$ cat src/rtl/rocket_pool_if.sv
`timescale 1ns/1ps
`default_nettype none
// ============================================================================
// Module      : rocket_pool_if
// Description : Bundle of the frame, fire-request, collision and per-slot
//               position signals exchanged between the game layer and
//               rocket_pool_controller.
//   master : drives startOfFrame, fireReq, fireX/Y, fireSpeedX/Y, collision;
//            receives fireAck, fireSlot, fireDrop, activeMask, topLeftX/Y
//   slave  : the rocket_pool_controller side (directions mirrored)
// Revision    : 1.0 - initial release
// ============================================================================
interface rocket_pool_if #(
    parameter int NUM_ROCKETS = 4,
    parameter int COORD_W     = 11,
    parameter int SPEED_W     = 9
);
    localparam int C_SLOT_W = (NUM_ROCKETS > 1) ? $clog2(NUM_ROCKETS) : 1;

    logic                             startOfFrame;
    logic                             fireReq;
    logic signed [COORD_W-1:0]        fireX;
    logic signed [COORD_W-1:0]        fireY;
    logic signed [SPEED_W-1:0]        fireSpeedX;
    logic signed [SPEED_W-1:0]        fireSpeedY;
    logic [NUM_ROCKETS-1:0]           collision;
    logic                             fireAck;
    logic [C_SLOT_W-1:0]              fireSlot;
    logic                             fireDrop;
    logic [NUM_ROCKETS-1:0]           activeMask;
    logic [NUM_ROCKETS*COORD_W-1:0]   topLeftX;
    logic [NUM_ROCKETS*COORD_W-1:0]   topLeftY;

    modport master (
        output startOfFrame, fireReq, fireX, fireY, fireSpeedX, fireSpeedY, collision,
        input  fireAck, fireSlot, fireDrop, activeMask, topLeftX, topLeftY
    );

    modport slave (
        input  startOfFrame, fireReq, fireX, fireY, fireSpeedX, fireSpeedY, collision,
        output fireAck, fireSlot, fireDrop, activeMask, topLeftX, topLeftY
    );
endinterface
`default_nettype wire

$ cat src/rtl/rocket_pool_controller.sv
`timescale 1ns/1ps
`default_nettype none
// ============================================================================
// Module      : rocket_pool_controller
// Description : Pool of NUM_ROCKETS projectiles. Grants the lowest idle slot
//               on each fire request (subject to a frame-based reload
//               cooldown), integrates fixed-point X/Y motion once per frame
//               and retires slots on collision or on leaving the window.
//   clk    : system clock
//   resetN : asynchronous active-low reset
//   bus    : rocket_pool_if slave port (fire request/response, frame pulse,
//            collision mask, activity mask, packed per-slot positions)
// Revision    : 1.0 - initial release
// ============================================================================
module rocket_pool_controller #(
    parameter int NUM_ROCKETS   = 4,
    parameter int FRAC_BITS     = 6,
    parameter int COORD_W       = 11,
    parameter int SPEED_W       = 9,
    parameter int X_MIN         = 0,
    parameter int X_MAX         = 639,
    parameter int Y_MIN         = 0,
    parameter int Y_MAX         = 479,
    parameter int RELOAD_FRAMES = 8
) (
    input  logic            clk,
    input  logic            resetN,
    rocket_pool_if.slave    bus
);
    // Two guard bits above the integer part keep an out-of-window step from
    // wrapping back into the window before the slot retires.
    localparam int C_ACC_W  = COORD_W + FRAC_BITS + 2;
    localparam int C_SLOT_W = (NUM_ROCKETS > 1) ? $clog2(NUM_ROCKETS) : 1;
    localparam int C_CD_W   = (RELOAD_FRAMES > 0) ? $clog2(RELOAD_FRAMES + 1) : 1;

    localparam logic signed [C_ACC_W-1:0] C_X_LO = C_ACC_W'(X_MIN * (2 ** FRAC_BITS));
    localparam logic signed [C_ACC_W-1:0] C_X_HI = C_ACC_W'(X_MAX * (2 ** FRAC_BITS));
    localparam logic signed [C_ACC_W-1:0] C_Y_LO = C_ACC_W'(Y_MIN * (2 ** FRAC_BITS));
    localparam logic signed [C_ACC_W-1:0] C_Y_HI = C_ACC_W'(Y_MAX * (2 ** FRAC_BITS));

    typedef enum logic {
        S_IDLE   = 1'b0,
        S_FLYING = 1'b1
    } slot_state_t;

    slot_state_t                 state_q [NUM_ROCKETS];
    slot_state_t                 state_d [NUM_ROCKETS];
    logic signed [C_ACC_W-1:0]   acc_x_q [NUM_ROCKETS];
    logic signed [C_ACC_W-1:0]   acc_x_d [NUM_ROCKETS];
    logic signed [C_ACC_W-1:0]   acc_y_q [NUM_ROCKETS];
    logic signed [C_ACC_W-1:0]   acc_y_d [NUM_ROCKETS];
    logic signed [SPEED_W-1:0]   spd_x_q [NUM_ROCKETS];
    logic signed [SPEED_W-1:0]   spd_x_d [NUM_ROCKETS];
    logic signed [SPEED_W-1:0]   spd_y_q [NUM_ROCKETS];
    logic signed [SPEED_W-1:0]   spd_y_d [NUM_ROCKETS];
    logic [COORD_W-1:0]          pos_x_q [NUM_ROCKETS];
    logic [COORD_W-1:0]          pos_x_d [NUM_ROCKETS];
    logic [COORD_W-1:0]          pos_y_q [NUM_ROCKETS];
    logic [COORD_W-1:0]          pos_y_d [NUM_ROCKETS];

    logic [C_CD_W-1:0]           cooldown_q;
    logic [C_CD_W-1:0]           cooldown_d;
    logic                        fire_ack_q;
    logic                        fire_ack_d;
    logic                        fire_drop_q;
    logic                        fire_drop_d;
    logic [C_SLOT_W-1:0]         fire_slot_q;
    logic [C_SLOT_W-1:0]         fire_slot_d;

    logic                        w_alloc_found;
    logic [C_SLOT_W-1:0]         w_alloc_idx;
    logic                        w_accept;
    logic [NUM_ROCKETS-1:0]      w_out_of_win;
    logic signed [C_ACC_W-1:0]   w_load_x;
    logic signed [C_ACC_W-1:0]   w_load_y;

    // ------------------------------------------------------------------------
    // Allocation: lowest-index idle slot, judged on pre-edge state so a slot
    // retiring at this edge is still seen as busy.
    // ------------------------------------------------------------------------
    always_comb begin
        w_alloc_found = 1'b0;
        w_alloc_idx   = '0;
        for (int i = 0; i < NUM_ROCKETS; i++) begin
            if (!w_alloc_found && (state_q[i] == S_IDLE)) begin
                w_alloc_found = 1'b1;
                w_alloc_idx   = C_SLOT_W'(i);
            end
        end
        w_accept = bus.fireReq && (cooldown_q == '0) && w_alloc_found;
        w_load_x = {{(C_ACC_W-COORD_W){bus.fireX[COORD_W-1]}}, bus.fireX} << FRAC_BITS;
        w_load_y = {{(C_ACC_W-COORD_W){bus.fireY[COORD_W-1]}}, bus.fireY} << FRAC_BITS;
    end

    // Window check on the registered accumulator; the retire happens one edge
    // after the out-of-window position was stored.
    always_comb begin
        w_out_of_win = '0;
        for (int i = 0; i < NUM_ROCKETS; i++) begin
            w_out_of_win[i] = (acc_x_q[i] < C_X_LO) || (acc_x_q[i] > C_X_HI) ||
                              (acc_y_q[i] < C_Y_LO) || (acc_y_q[i] > C_Y_HI);
        end
    end

    // ------------------------------------------------------------------------
    // Per-slot next state, motion and load
    // ------------------------------------------------------------------------
    always_comb begin
        for (int i = 0; i < NUM_ROCKETS; i++) begin
            state_d[i] = state_q[i];
            acc_x_d[i] = acc_x_q[i];
            acc_y_d[i] = acc_y_q[i];
            spd_x_d[i] = spd_x_q[i];
            spd_y_d[i] = spd_y_q[i];
            pos_x_d[i] = acc_x_q[i][FRAC_BITS +: COORD_W];
            pos_y_d[i] = acc_y_q[i][FRAC_BITS +: COORD_W];

            case (state_q[i])
                S_FLYING: begin
                    // Retiring slots freeze: collision beats a coincident frame.
                    if (bus.collision[i] || w_out_of_win[i]) begin
                        state_d[i] = S_IDLE;
                    end else if (bus.startOfFrame) begin
                        acc_x_d[i] = acc_x_q[i] +
                            {{(C_ACC_W-SPEED_W){spd_x_q[i][SPEED_W-1]}}, spd_x_q[i]};
                        acc_y_d[i] = acc_y_q[i] +
                            {{(C_ACC_W-SPEED_W){spd_y_q[i][SPEED_W-1]}}, spd_y_q[i]};
                    end
                end
                default: begin
                    if (w_accept && (w_alloc_idx == C_SLOT_W'(i))) begin
                        state_d[i] = S_FLYING;
                        acc_x_d[i] = w_load_x;
                        acc_y_d[i] = w_load_y;
                        spd_x_d[i] = bus.fireSpeedX;
                        spd_y_d[i] = bus.fireSpeedY;
                    end
                end
            endcase
        end
    end

    // ------------------------------------------------------------------------
    // Cooldown and fire response
    // ------------------------------------------------------------------------
    always_comb begin
        cooldown_d = cooldown_q;
        if (w_accept) begin
            cooldown_d = C_CD_W'(RELOAD_FRAMES);
        end else if (bus.startOfFrame && (cooldown_q != '0)) begin
            cooldown_d = cooldown_q - C_CD_W'(1);
        end
        fire_ack_d  = w_accept;
        fire_drop_d = bus.fireReq && !w_accept;
        fire_slot_d = w_accept ? w_alloc_idx : fire_slot_q;
    end

    always_ff @(posedge clk or negedge resetN) begin
        if (!resetN) begin
            for (int i = 0; i < NUM_ROCKETS; i++) begin
                state_q[i] <= S_IDLE;
                acc_x_q[i] <= '0;
                acc_y_q[i] <= '0;
                spd_x_q[i] <= '0;
                spd_y_q[i] <= '0;
                pos_x_q[i] <= '0;
                pos_y_q[i] <= '0;
            end
            cooldown_q  <= '0;
            fire_ack_q  <= 1'b0;
            fire_drop_q <= 1'b0;
            fire_slot_q <= '0;
        end else begin
            for (int i = 0; i < NUM_ROCKETS; i++) begin
                state_q[i] <= state_d[i];
                acc_x_q[i] <= acc_x_d[i];
                acc_y_q[i] <= acc_y_d[i];
                spd_x_q[i] <= spd_x_d[i];
                spd_y_q[i] <= spd_y_d[i];
                pos_x_q[i] <= pos_x_d[i];
                pos_y_q[i] <= pos_y_d[i];
            end
            cooldown_q  <= cooldown_d;
            fire_ack_q  <= fire_ack_d;
            fire_drop_q <= fire_drop_d;
            fire_slot_q <= fire_slot_d;
        end
    end

    // ------------------------------------------------------------------------
    // Outputs
    // ------------------------------------------------------------------------
    assign bus.fireAck  = fire_ack_q;
    assign bus.fireDrop = fire_drop_q;
    assign bus.fireSlot = fire_slot_q;

    generate
        for (genvar g = 0; g < NUM_ROCKETS; g++) begin : g_slot_out
            assign bus.activeMask[g]                     = (state_q[g] == S_FLYING);
            assign bus.topLeftX[g*COORD_W +: COORD_W]    = pos_x_q[g];
            assign bus.topLeftY[g*COORD_W +: COORD_W]    = pos_y_q[g];
        end
    endgenerate

endmodule
`default_nettype wire
$ cat src/flat_wrapper.sv
// flat-port wrapper written by rule: the top's interface ports become plain ports
module rocket_pool_controller_flat 
#(
    parameter int NUM_ROCKETS   = 4,
    parameter int FRAC_BITS     = 6,
    parameter int COORD_W       = 11,
    parameter int SPEED_W       = 9,
    parameter int X_MIN         = 0,
    parameter int X_MAX         = 639,
    parameter int Y_MIN         = 0,
    parameter int Y_MAX         = 479,
    parameter int RELOAD_FRAMES = 8
)
  (clk, resetN, bus_startOfFrame, bus_fireReq, bus_fireX, bus_fireY, bus_fireSpeedX, bus_fireSpeedY, bus_collision, bus_fireAck, bus_fireSlot, bus_fireDrop, bus_activeMask, bus_topLeftX, bus_topLeftY);
  rocket_pool_if #(.NUM_ROCKETS(NUM_ROCKETS), .COORD_W(COORD_W), .SPEED_W(SPEED_W)) bus_i ();
  input  logic clk;
  input  logic resetN;
  input wire logic [$bits(bus_i.startOfFrame)-1:0] bus_startOfFrame;
  input wire logic [$bits(bus_i.fireReq)-1:0] bus_fireReq;
  input wire logic [$bits(bus_i.fireX)-1:0] bus_fireX;
  input wire logic [$bits(bus_i.fireY)-1:0] bus_fireY;
  input wire logic [$bits(bus_i.fireSpeedX)-1:0] bus_fireSpeedX;
  input wire logic [$bits(bus_i.fireSpeedY)-1:0] bus_fireSpeedY;
  input wire logic [$bits(bus_i.collision)-1:0] bus_collision;
  output wire logic [$bits(bus_i.fireAck)-1:0] bus_fireAck;
  output wire logic [$bits(bus_i.fireSlot)-1:0] bus_fireSlot;
  output wire logic [$bits(bus_i.fireDrop)-1:0] bus_fireDrop;
  output wire logic [$bits(bus_i.activeMask)-1:0] bus_activeMask;
  output wire logic [$bits(bus_i.topLeftX)-1:0] bus_topLeftX;
  output wire logic [$bits(bus_i.topLeftY)-1:0] bus_topLeftY;
  assign bus_i.startOfFrame = bus_startOfFrame;
  assign bus_i.fireReq = bus_fireReq;
  assign bus_i.fireX = bus_fireX;
  assign bus_i.fireY = bus_fireY;
  assign bus_i.fireSpeedX = bus_fireSpeedX;
  assign bus_i.fireSpeedY = bus_fireSpeedY;
  assign bus_i.collision = bus_collision;
  assign bus_fireAck = bus_i.fireAck;
  assign bus_fireSlot = bus_i.fireSlot;
  assign bus_fireDrop = bus_i.fireDrop;
  assign bus_activeMask = bus_i.activeMask;
  assign bus_topLeftX = bus_i.topLeftX;
  assign bus_topLeftY = bus_i.topLeftY;
  rocket_pool_controller #(.NUM_ROCKETS(NUM_ROCKETS), .FRAC_BITS(FRAC_BITS), .COORD_W(COORD_W), .SPEED_W(SPEED_W), .X_MIN(X_MIN), .X_MAX(X_MAX), .Y_MIN(Y_MIN), .Y_MAX(Y_MAX), .RELOAD_FRAMES(RELOAD_FRAMES)) u_core (.clk(clk), .resetN(resetN), .bus(bus_i));
endmodule
$ cat config.mk
export PLATFORM = ihp-sg13g2
export DESIGN_NAME = rocket_pool_controller_flat
export DESIGN_NICKNAME = d
export VERILOG_FILES = /design/src/rtl/rocket_pool_if.sv /design/src/rtl/rocket_pool_controller.sv /design/src/flat_wrapper.sv
export SDC_FILE = /design/constraint.sdc
export NUM_CORES = 1
export LEC_CHECK = 0
export BUFFER_PORTS_ARGS = -buffer_cell sg13g2_buf_2
export CORE_UTILIZATION = 30
export CTS_BUF_LIST = sg13g2_buf_16
export CTS_CLUSTER_SIZE = 6
export DETAILED_ROUTE_END_ITERATION = 8
export SYNTH_ARGS = -nofsm -noshare
export SYNTH_HDL_FRONTEND = slang
export SYNTH_SLANG_ARGS = --single-unit
$ cat constraint.sdc
create_clock -name clk -period 1.6 [get_ports clk]
set_input_delay 0.16 -clock clk [delete_from_list [all_inputs] [get_ports clk]]
set_output_delay 0.16 -clock clk [all_outputs]
set_load 0.01 [all_outputs]
==> results.py, run 1 <==
metrics = {
    "clocking": {
        "htree_levels": 3,
        "cts_sinks": 324,
        "cts_tree": "done",
        "root_buffer": "buf_16",
        "cts_buffers": 63,
        "clk_pin_slew_ns": 0.02,
        "cts_max_path_buffers": 3,
        "insertion_delay_ns": 0.29,
    },
    "global_route": {
        "grt-ovfl-total": 0,
        "grt_pass1_wl_um": 121000,
        "track_usage_pct": 7.68,
        "grt_max_degree": 9,
        "grt_pass1_vias": 16032,
        "antenna_found_initial": 0,
    },
    "run_status": {
        "status": "complete, but fails checks",
        "violations": "setup timing",
    },
    "logic_synthesis": {
        "synth_common_cells": "dfrbpq_1 (324), nor2_1 (177), inv_1 (144)",
        "avgSynthCellArea_um2": 16.3,
        "yosys.area_share.simple_pct": 19.4,
        "ys_types": 40,
        "synth.area.top_cells": "dfrbpq_1 (47%), mux2_1 (6.6%), nor2_1 (3.8%)",
        "synthCells": 2059,
        "synth-xor-area-share_pct": 2.99,
        "synth.area.mux_share_pct": 6.68,
        "synth_nets": 2107,
        "synth_comb_area_leader": "simple AND/OR/NAND/NOR gates",
        "synth.cell_area_mm2": 0.0335,
        "ys_ff_latch": 324,
        "ys.flop_type": "dfrbpq_1",
        "ys_seq_area_share_pct": 47.4,
        "synth_largest_area_cell": "dfrbpq_1",
        "yosysWarnings": 1,
        "yosysMostFrequentCell": "dfrbpq_1",
        "synth-compound-area-share_pct": 13.1,
        "synth_top_area_share_pct": 47.4,
    },
    "setup_path": {
        "crit_path_end_kind": "register",
        "crit_family": "compound AO/OA/AOI/OAI gates",
        "path_cells": "a22oi_1 > o21ai_1 > buf_2 > nand4_1 > nand4_1 > nand3_1 > o21ai_1 > buf_2 > buf_1 > nand4_1 > o21ai_1 > mux2_1 > a221oi_1",
        "path_max_fanout": 5,
        "critPathRequiredTime_ns": 1.74,
        "path_class": "register to register",
        "rrSetupSlack_ns": -0.21,
        "setup.worst_path.start_class": "register",
        "crit_path_top_delay_cell": "dfrbpq_2",
        "cpPeakStageDelay_ns": 0.19,
        "cp_num_buf_inv": 3,
        "cp_data_arrival_time_ns": 1.95,
    },
    "pwr": {
        "p_per_area_mw_per_mm2": 695,
        "ir_worst_vdd_v": 0.0122,
        "p_leak_uw": 4.67,
        "power.total_uw": 28600,
    },
    "finish": {
        "syn2layout_area_growth_pct": 22.8,
        "final_area_mm2": 0.0411,
        "finalCoreUtilization_pct": 37.0,
        "drive_above_1_share_pct": 23.1,
        "nets": 2549,
        "antenna_cells": 0,
    },
    "drt": {
        "ant_nets": 0,
        "wl_um": 83700,
        "dr.pass1.iters": 5,
        "dr_wl_metal3_um": 37600,
        "num_vias": 16644,
        "drt_first_iter_violations": 1068,
        "wl_metal4_um": 4390,
        "wl_per_cell_um": 33.3,
        "via_per_inst": 6.63,
        "drcViolationCount": 0,
        "wl_metal2_um": 41700,
    },
    "timing": {
        "drv_fanout": 0,
        "worst_pin_slew_ns": 0.310,
        "rsz0062_at_grt": "yes",
        "max_freq_mhz": 554,
        "maxSlewHeadroom_pct": 87.6,
        "hold_violations": 0,
        "post-route-period-util_pct": 113,
        "fin_skew_ns": 0.00628,
        "min_period_ns": 1.81,
        "setup_viol": 99,
        "setup_ws_ns": -0.207,
        "slew_viol_final": 0,
        "setup_tns_ns": -7.80,
    },
    "placement": {
        "dpl_worst_slack_ns": -0.220,
        "dpl_cell_area_mm2": 0.0355,
        "hpwlAfterDp_um": 61400,
        "port_buffers": 143,
        "place.gp.congestion": 0.492,
    },
    "min_path": {
        "hold_class": "input pin to register",
    },
    "die": {
        "fp.dieH_um": 369,
        "core_area_mm2": 0.111,
        "initial_core_util_pct": 30.2,
        "rows": 88,
        "tap_cells": 0,
        "die-area_mm2": 0.136,
        "io_pins": 144,
        "die_w_um": 369,
    },
    "flow_run": {
        "cap_violations": 0,
    },
}
-- through the flow --
stage,cells,hold slack (ns)
floorplan,2059,0.191
global placement,2343,0.205
detailed placement,2343,0.210
CTS,2476,0.0512
global route,2512,0.0586
finish,2512,0.0882
-- worst register-to-register path, stage by stage, from the launching register on --
cell	delay, ns
dfrbpq_2	0.19
a22oi_1	0.09
o21ai_1	0.17
buf_2	0.12
nand4_1	0.09
nand4_1	0.07
nand3_1	0.13
o21ai_1	0.13
buf_2	0.12
buf_1	0.08
nand4_1	0.10
o21ai_1	0.08
mux2_1	0.19
a221oi_1	0.11
-- cell usage in the layout, fill, tap and decap left out, drive strengths merged, types with 27 or more instances in the layout --
cell / n
xor2: 36
xnor2: 33
a21o: 44
nand4: 28
dfrbpq: 324
nor2b: 27
mux2: 123
nand3: 51
o21ai: 130
buf: 710
nor2: 182
nor3: 119
nand2: 108
a221oi: 56
a22oi: 70
nand2b: 55
inv: 157
or2: 30
and2: 37
a21oi: 111
nor4: 27
-- worst paths after layout --
check,start,to,cells after the start
worst min register to register,u_core.acc_x_q[32],u_core.bus.topLeftX[29],0
worst max-delay path,u_core.spd_x_q[10],u_core.acc_x_q[31],13
min in group asynchronous,resetN,u_core.bus.topLeftX[24],1
max in group asynchronous,resetN,u_core.bus.topLeftX[31],4
worst max register to register,u_core.spd_x_q[10],u_core.acc_x_q[31],13
worst min-delay path,bus_fireX[3],u_core.acc_x_q[66],3
-- sequential cells by signal (all words and copies together), names as in the netlist --
signal	count
u_core.spd_x_q	36
u_core.bus.topLeftX	44
u_core.bus.fireDrop	1
u_core.spd_y_q	36
u_core.acc_x_q	76
u_core.bus.topLeftY	44
u_core.acc_y_q	76
u_core.bus.activeMask	4
u_core.cooldown_q	4
u_core.bus.fireSlot	2
u_core.bus.fireAck	1
-- final cells by class --
type / instances / area, µm²
Clock inverter: 11 / 59.9
Sequential cell: 324 / 15900
Inverter: 146 / 818
Multi-Input combinational cell: 1320 / 15000
Timing Repair Buffer: 646 / 6360
Fill cell: 6827 / 69900
Clock buffer: 65 / 2950
-- metal layers --
metal,share of wire (%),global-route usage (%),up-vias
Metal1,-,-,8167
Metal2,50,18.5,7834
Metal3,45,12.5,636
Metal4,5.2,0.244,7
Metal5,0.035,0,-
-- logic make-up after synthesis --
logic type,Yosys count
AND/OR/NAND/NOR,717
buffers and inverters,415
AO/OA/AOI/OAI,411
flip-flops,324
multiplexers,123
XOR/XNOR,69
-- power breakdown --
part / internal (µW) / total (µW) / switching, µW
registers: 13100 / 13900 / 747
logic: 2810 / 6020 / 3210
clock network: 5910 / 8660 / 2740
total: 21900 / 28600 / 6700
-- repair_timing --
action / in CTS / in global routing
endpoints found under the setup margin: 125 / 160
hold endpoints to repair: 1 / 0
hold buffers: 1 / 0
setup buffers: 58 / 45
resized for setup: 124 / 180
pin swaps: 93 / 134
Power figures use the tool's default switching activity.
==> inputs of run 2 (changes only) <==
- BUFFER_PORTS_ARGS: -buffer_cell sg13g2_buf_2 -> not set
- DONT_BUFFER_PORTS: not set -> 1
==> results.py, run 2 (synthesized netlist as in run 1, its figures left out) <==
metrics = {
    "min_path": {
        "hold_class": "input pin to register",
        "hold-path-endpoint": "u_core.acc_y_q[50]",
        "hold-path-cell-count": 2,
        "hold_start": "bus_fireY[6]",
    },
    "global_route": {
        "antenna_found_initial": 11,
        "grt_max_degree": 325,
        "grt-ovfl-total": 0,
        "grt_pass1_wl_um": 119000,
        "grt_pass1_vias": 15197,
        "track_usage_pct": 7.58,
    },
    "setup_path": {
        "rrSetupSlack_ns": -0.20,
        "cp_data_arrival_time_ns": 1.97,
        "setup.worst_path.start_class": "register",
        "crit_path_end_kind": "register",
        "rr_startpoint": "u_core.spd_x_q[10]",
        "critPathRequiredTime_ns": 1.77,
        "rr_endpoint": "u_core.acc_x_q[21]",
        "rr_worst_depth": 21,
        "path_max_fanout": 4,
        "path_class": "register to register",
    },
    "drt": {
        "wl_um": 83900,
        "drt_first_iter_violations": 1019,
        "ant_nets": 0,
        "via_per_inst": 6.78,
        "wl_per_cell_um": 34.9,
        "dr.pass1.iters": 5,
        "num_vias": 16273,
        "drcViolationCount": 0,
    },
    "clocking": {
        "cts_buffers": 63,
        "cts_sinks": 324,
        "insertion_delay_ns": 0.29,
        "htree_levels": 3,
        "cts_tree": "done",
        "cts_max_path_buffers": 3,
        "root_buffer": "buf_16",
        "clk_pin_slew_ns": 0.02,
    },
    "placement": {
        "dpl_worst_slack_ns": -0.205,
        "dpl_cell_area_mm2": 0.0337,
        "hpwlAfterDp_um": 57500,
        "place.gp.congestion": 0.476,
        "port_buffers": 0,
    },
    "timing": {
        "setup_ws_ns": -0.199,
        "hold_violations": 0,
        "rsz0062_at_grt": "yes",
        "drv_fanout": 0,
        "fin_skew_ns": 0.00656,
        "max_freq_mhz": 556,
        "setup_viol": 96,
        "worst_pin_slew_ns": 0.693,
        "maxSlewHeadroom_pct": 72.4,
        "post-route-period-util_pct": 112,
        "min_period_ns": 1.80,
        "slew_viol_final": 0,
    },
    "finish": {
        "final_common_cell": "buf_1",
        "nets": 2405,
        "layout_common_cells": "buf_1 (334), dfrbpq_1 (298), inv_1 (151)",
        "final_area_mm2": 0.0402,
        "reg_top3": "u_core.acc_x_q x76, u_core.acc_y_q x76",
        "finalCoreUtilization_pct": 36.3,
        "syn2layout_area_growth_pct": 20.2,
        "drive_above_1_share_pct": 17.9,
    },
    "pwr": {
        "ir_worst_vdd_v": 0.0186,
        "p_leak_uw": 4.71,
        "p_per_area_mw_per_mm2": 696,
    },
    "die": {
        "initial_core_util_pct": 30.2,
        "die_w_um": 369,
        "tap_cells": 0,
        "core_area_mm2": 0.111,
        "io_pins": 144,
        "rows": 88,
        "die-area_mm2": 0.136,
        "fp.dieH_um": 369,
    },
    "flow_run": {
        "cap_violations": 0,
    },
    "run_status": {
        "status": "complete, but fails checks",
        "violations": "setup timing",
    },
}
==> run 2: metrics by stage <==
step / cells / setup TNS, ns / power (µW) / hold slack, ns
after floorplan: 2059 / -0.339 / 17400 / 0.191
after global placement: 2138 / -3.83 / 18300 / 0.202
after CTS: 2303 / -2.07 / 27700 / 0.000992
final: 2401 / -5.65 / 28000 / 0.0187
after global routing: 2392 / -18.71 / 29100 / 0.0143
after detailed placement: 2138 / -9.90 / 18500 / 0.207
==> run 2: what timing repair did <==
action,CTS,global route
endpoints found under the setup margin,142,170
setup buffers,52,75
pin swaps,88,124
hold buffers,40,0
gates resized for setup,109,203
gates cloned,0,0
endpoints found under the hold margin,94,0
==> run 2: worst max-delay path by stage <==
stage | start | end | slack, ns | cells past startpoint
finish | u_core.spd_x_q[10] | u_core.acc_x_q[21] | -0.20 | 21
global route | u_core.acc_y_q[60] | u_core.acc_x_q[66] | -0.29 | 13
CTS | u_core.acc_x_q[20] | u_core.acc_x_q[29] | -0.1 | 11
detailed placement | u_core.acc_x_q[58] | u_core.acc_x_q[62] | -0.21 | 11
global placement | u_core.acc_x_q[58] | u_core.acc_x_q[66] | -0.13 | 9
floorplan | u_core.acc_x_q[20] | u_core.acc_x_q[28] | -0.06 | 15
==> run 2: worst max-delay path, stage by stage, from the launching register on <==
cell and delay, ns:
dfrbpq_2 0.19, a22oi_1 0.11, buf_1 0.09, buf_1 0.06, buf_1 0.06, buf_1 0.06, buf_1 0.06, buf_1 0.07
buf_2 0.08, buf_1 0.07, buf_1 0.06, buf_1 0.06, buf_1 0.06, buf_1 0.07, buf_1 0.06, buf_2 0.07
nor2_2 0.03, xnor2_1 0.11, nor3_1 0.09, a21o_1 0.09, a22oi_1 0.07, inv_1 0.04
==> run 2: area by class of cell <==
cell class,instances,area [µm²]
diodes,32,174
fillers,6857,70700
repair buffers,502,5270
flip-flops and latches,324,15900
clock buffers,65,2950
multi-input cells,1320,15000
inverters,146,811
clock inverters,12,65.3
==> run 2: power breakdown <==
part           switching [µW]  internal (µW)  total, µW
sequential               1060          13100      14200
combinational            2660           2480       5140
clock                    2760           5910       8670
==> run 2: layer usage <==
metal | routed length, µm | track usage (%) | up-vias
Metal5 | 166 | 0 | -
Metal4 | 3680 | 0.124 | 22
Metal3 | 37200 | 12.2 | 602
Metal2 | 42800 | 18.6 | 7722
Metal1 | - | - | 7927
==> inputs of run 3 (changes only) <==
- REMOVE_ABC_BUFFERS: not set -> 1
==> results.py, run 3 (synthesized netlist as in run 1, its figures left out) <==
metrics = {
    "run_status": {
        "status": "complete, but fails checks",
        "violations": "setup timing",
    },
    "global_route": {
        "antenna_found_initial": 2,
        "grt_pass1_wl_um": 117000,
        "track_usage_pct": 7.39,
        "grt-ovfl-total": 0,
        "grt_max_degree": 325,
        "grt_pass1_vias": 15453,
    },
    "pwr": {
        "p_per_area_mw_per_mm2": 690,
        "ir_worst_vdd_v": 0.0121,
        "p_leak_uw": 4.70,
    },
    "setup_path": {
        "crit_path_end_kind": "register",
        "critPathRequiredTime_ns": 1.74,
        "setup.worst_path.start_class": "register",
        "cp_data_arrival_time_ns": 1.96,
        "path_class": "register to register",
        "path_max_fanout": 5,
    },
    "finish": {
        "finalCoreUtilization_pct": 36.9,
        "nets": 2473,
        "multi_input_area_mm2": 0.0150,
        "layout_common_cells": "buf_1 (380), dfrbpq_1 (299), nor2_1 (146)",
        "final_common_cell": "buf_1",
        "n_fill_cell": 6760,
        "drive_above_1_share_pct": 17.9,
        "reg_top3": "u_core.acc_x_q x76, u_core.acc_y_q x76",
        "final_area_mm2": 0.0409,
        "antenna_cells": 0,
        "regArea_mm2": 0.0159,
        "final_cells": 2425,
        "syn2layout_area_growth_pct": 22.2,
    },
    "timing": {
        "worst_pin_slew_ns": 0.822,
        "max_freq_mhz": 549,
        "fin_skew_ns": 0.00875,
        "worst_hold_slack_ns": 0.0482,
        "maxSlewHeadroom_pct": 67.2,
        "setup_viol": 120,
        "slew_viol_final": 0,
        "rsz0062_at_grt": "yes",
        "hold_violations": 0,
        "drv_fanout": 0,
        "setup_ws_ns": -0.223,
        "min_period_ns": 1.82,
        "post-route-period-util_pct": 114,
    },
    "die": {
        "initial_core_util_pct": 30.2,
        "rows": 88,
        "fp.dieH_um": 369,
        "core_area_mm2": 0.111,
        "die-area_mm2": 0.136,
        "die_w_um": 369,
        "tap_cells": 0,
        "io_pins": 144,
    },
    "flow_run": {
        "cap_violations": 0,
    },
    "drt": {
        "wl_um": 81100,
        "drcViolationCount": 0,
        "drt_first_iter_violations": 1135,
        "dr_wl_metal3_um": 35300,
        "via_per_inst": 6.73,
        "wl_metal4_um": 4590,
        "ant_nets": 0,
        "wl_metal2_um": 41300,
        "wl_per_cell_um": 33.5,
        "num_vias": 16315,
        "dr.pass1.iters": 5,
    },
    "clocking": {
        "insertion_delay_ns": 0.29,
        "cts_buffers": 63,
        "htree_levels": 3,
        "cts_max_path_buffers": 3,
        "cts_tree": "done",
        "root_buffer": "buf_16",
        "cts_sinks": 324,
        "clk_pin_slew_ns": 0.02,
    },
    "placement": {
        "place.gp.congestion": 0.489,
        "port_buffers": 0,
        "dpl_cell_area_mm2": 0.0341,
        "hpwlAfterDp_um": 56400,
        "placed_cells": 2183,
    },
    "min_path": {
        "hold_class": "input pin to register",
    },
}
-- run 3: changes by cell type in the layout (fill, tap and decap cells not counted), moves of 7 or more --
cell / before / now
buf_16: 73 / 80
buf_8: 46 / 55
inv_1: 151 / 139
buf_1: 334 / 380
dlygate4sd3_1: 40 / 48
antennanp: 32 / 0
-- run 3: routing by layer --
| layer | global-route usage (%) | up-vias | part of all wire, % |
|---|---|---|---|
| Metal4 | 0.368 | 6 | 5.7 |
| Metal1 | - | 7989 | - |
| Metal2 | 18.3 | 7626 | 51 |
| Metal3 | 11.6 | 694 | 43 |
| Metal5 | 0 | - | 0.021 |
-- run 3: critical path: stages, from the launching register on --
cell and delay, ns:
dfrbpq_1 0.18, buf_2 0.09, a22oi_1 0.10, nor3_2 0.16, o21ai_1 0.10, a21oi_2 0.09
a221oi_1 0.08, nor3_1 0.13, buf_2 0.14, buf_1 0.09, and3_2 0.15, a22oi_1 0.09
mux2_1 0.15, a221oi_1 0.13
-- run 3: final cells by class --
cell class | instances | area share [%]
clock buffers | 65 | 7.21
inverters | 146 | 1.98
multi-input cells | 1320 | 36.7
flip-flops and latches | 324 | 38.9
repair buffers | 570 | 15.2
-- run 3: power by group --
group	total, µW	internal (µW)	switching [µW]
Clock	8660	5890	2770
Combinational	5520	2580	2940
Sequential	14100	13100	903
Total	28200	21600	6610
-- run 3: final timing paths --
path                               startpoint  slack, ns                 endpoint  cells past startpoint
hold reg to reg            u_core.acc_y_q[52]       0.23  u_core.bus.topLeftY[19]                      0
max in group asynchronous              resetN       0.99        u_core.acc_y_q[6]                      0
setup / recovery           u_core.acc_x_q[58]      -0.22       u_core.acc_x_q[67]                     13
min in group asynchronous              resetN       0.11  u_core.bus.topLeftX[23]                      0
hold / removal                   bus_fireX[4]       0.05       u_core.acc_x_q[29]                      2
setup reg to reg           u_core.acc_x_q[58]      -0.22       u_core.acc_x_q[67]                     13
-- run 3: through the flow --
stage / worst slack, ns / TNS, ns / total power (µW)
2_1_floorplan: -3.05 / -330.31 / 16700
3_3_place_gp: -0.148 / -7.64 / 18500
3_5_place_dp: -0.290 / -13.80 / 18700
4_1_cts: -0.144 / -7.09 / 27800
5_1_grt: -0.298 / -23.58 / 29300
6_report: -0.223 / -8.77 / 28200
-- run 3: timing repair --
item,CTS,global route
setup buffers,94,76
endpoints found under the hold margin,118,1
hold buffers,47,1
pin swaps,113,138
resized for setup,157,179
endpoints found under the setup margin,135,181
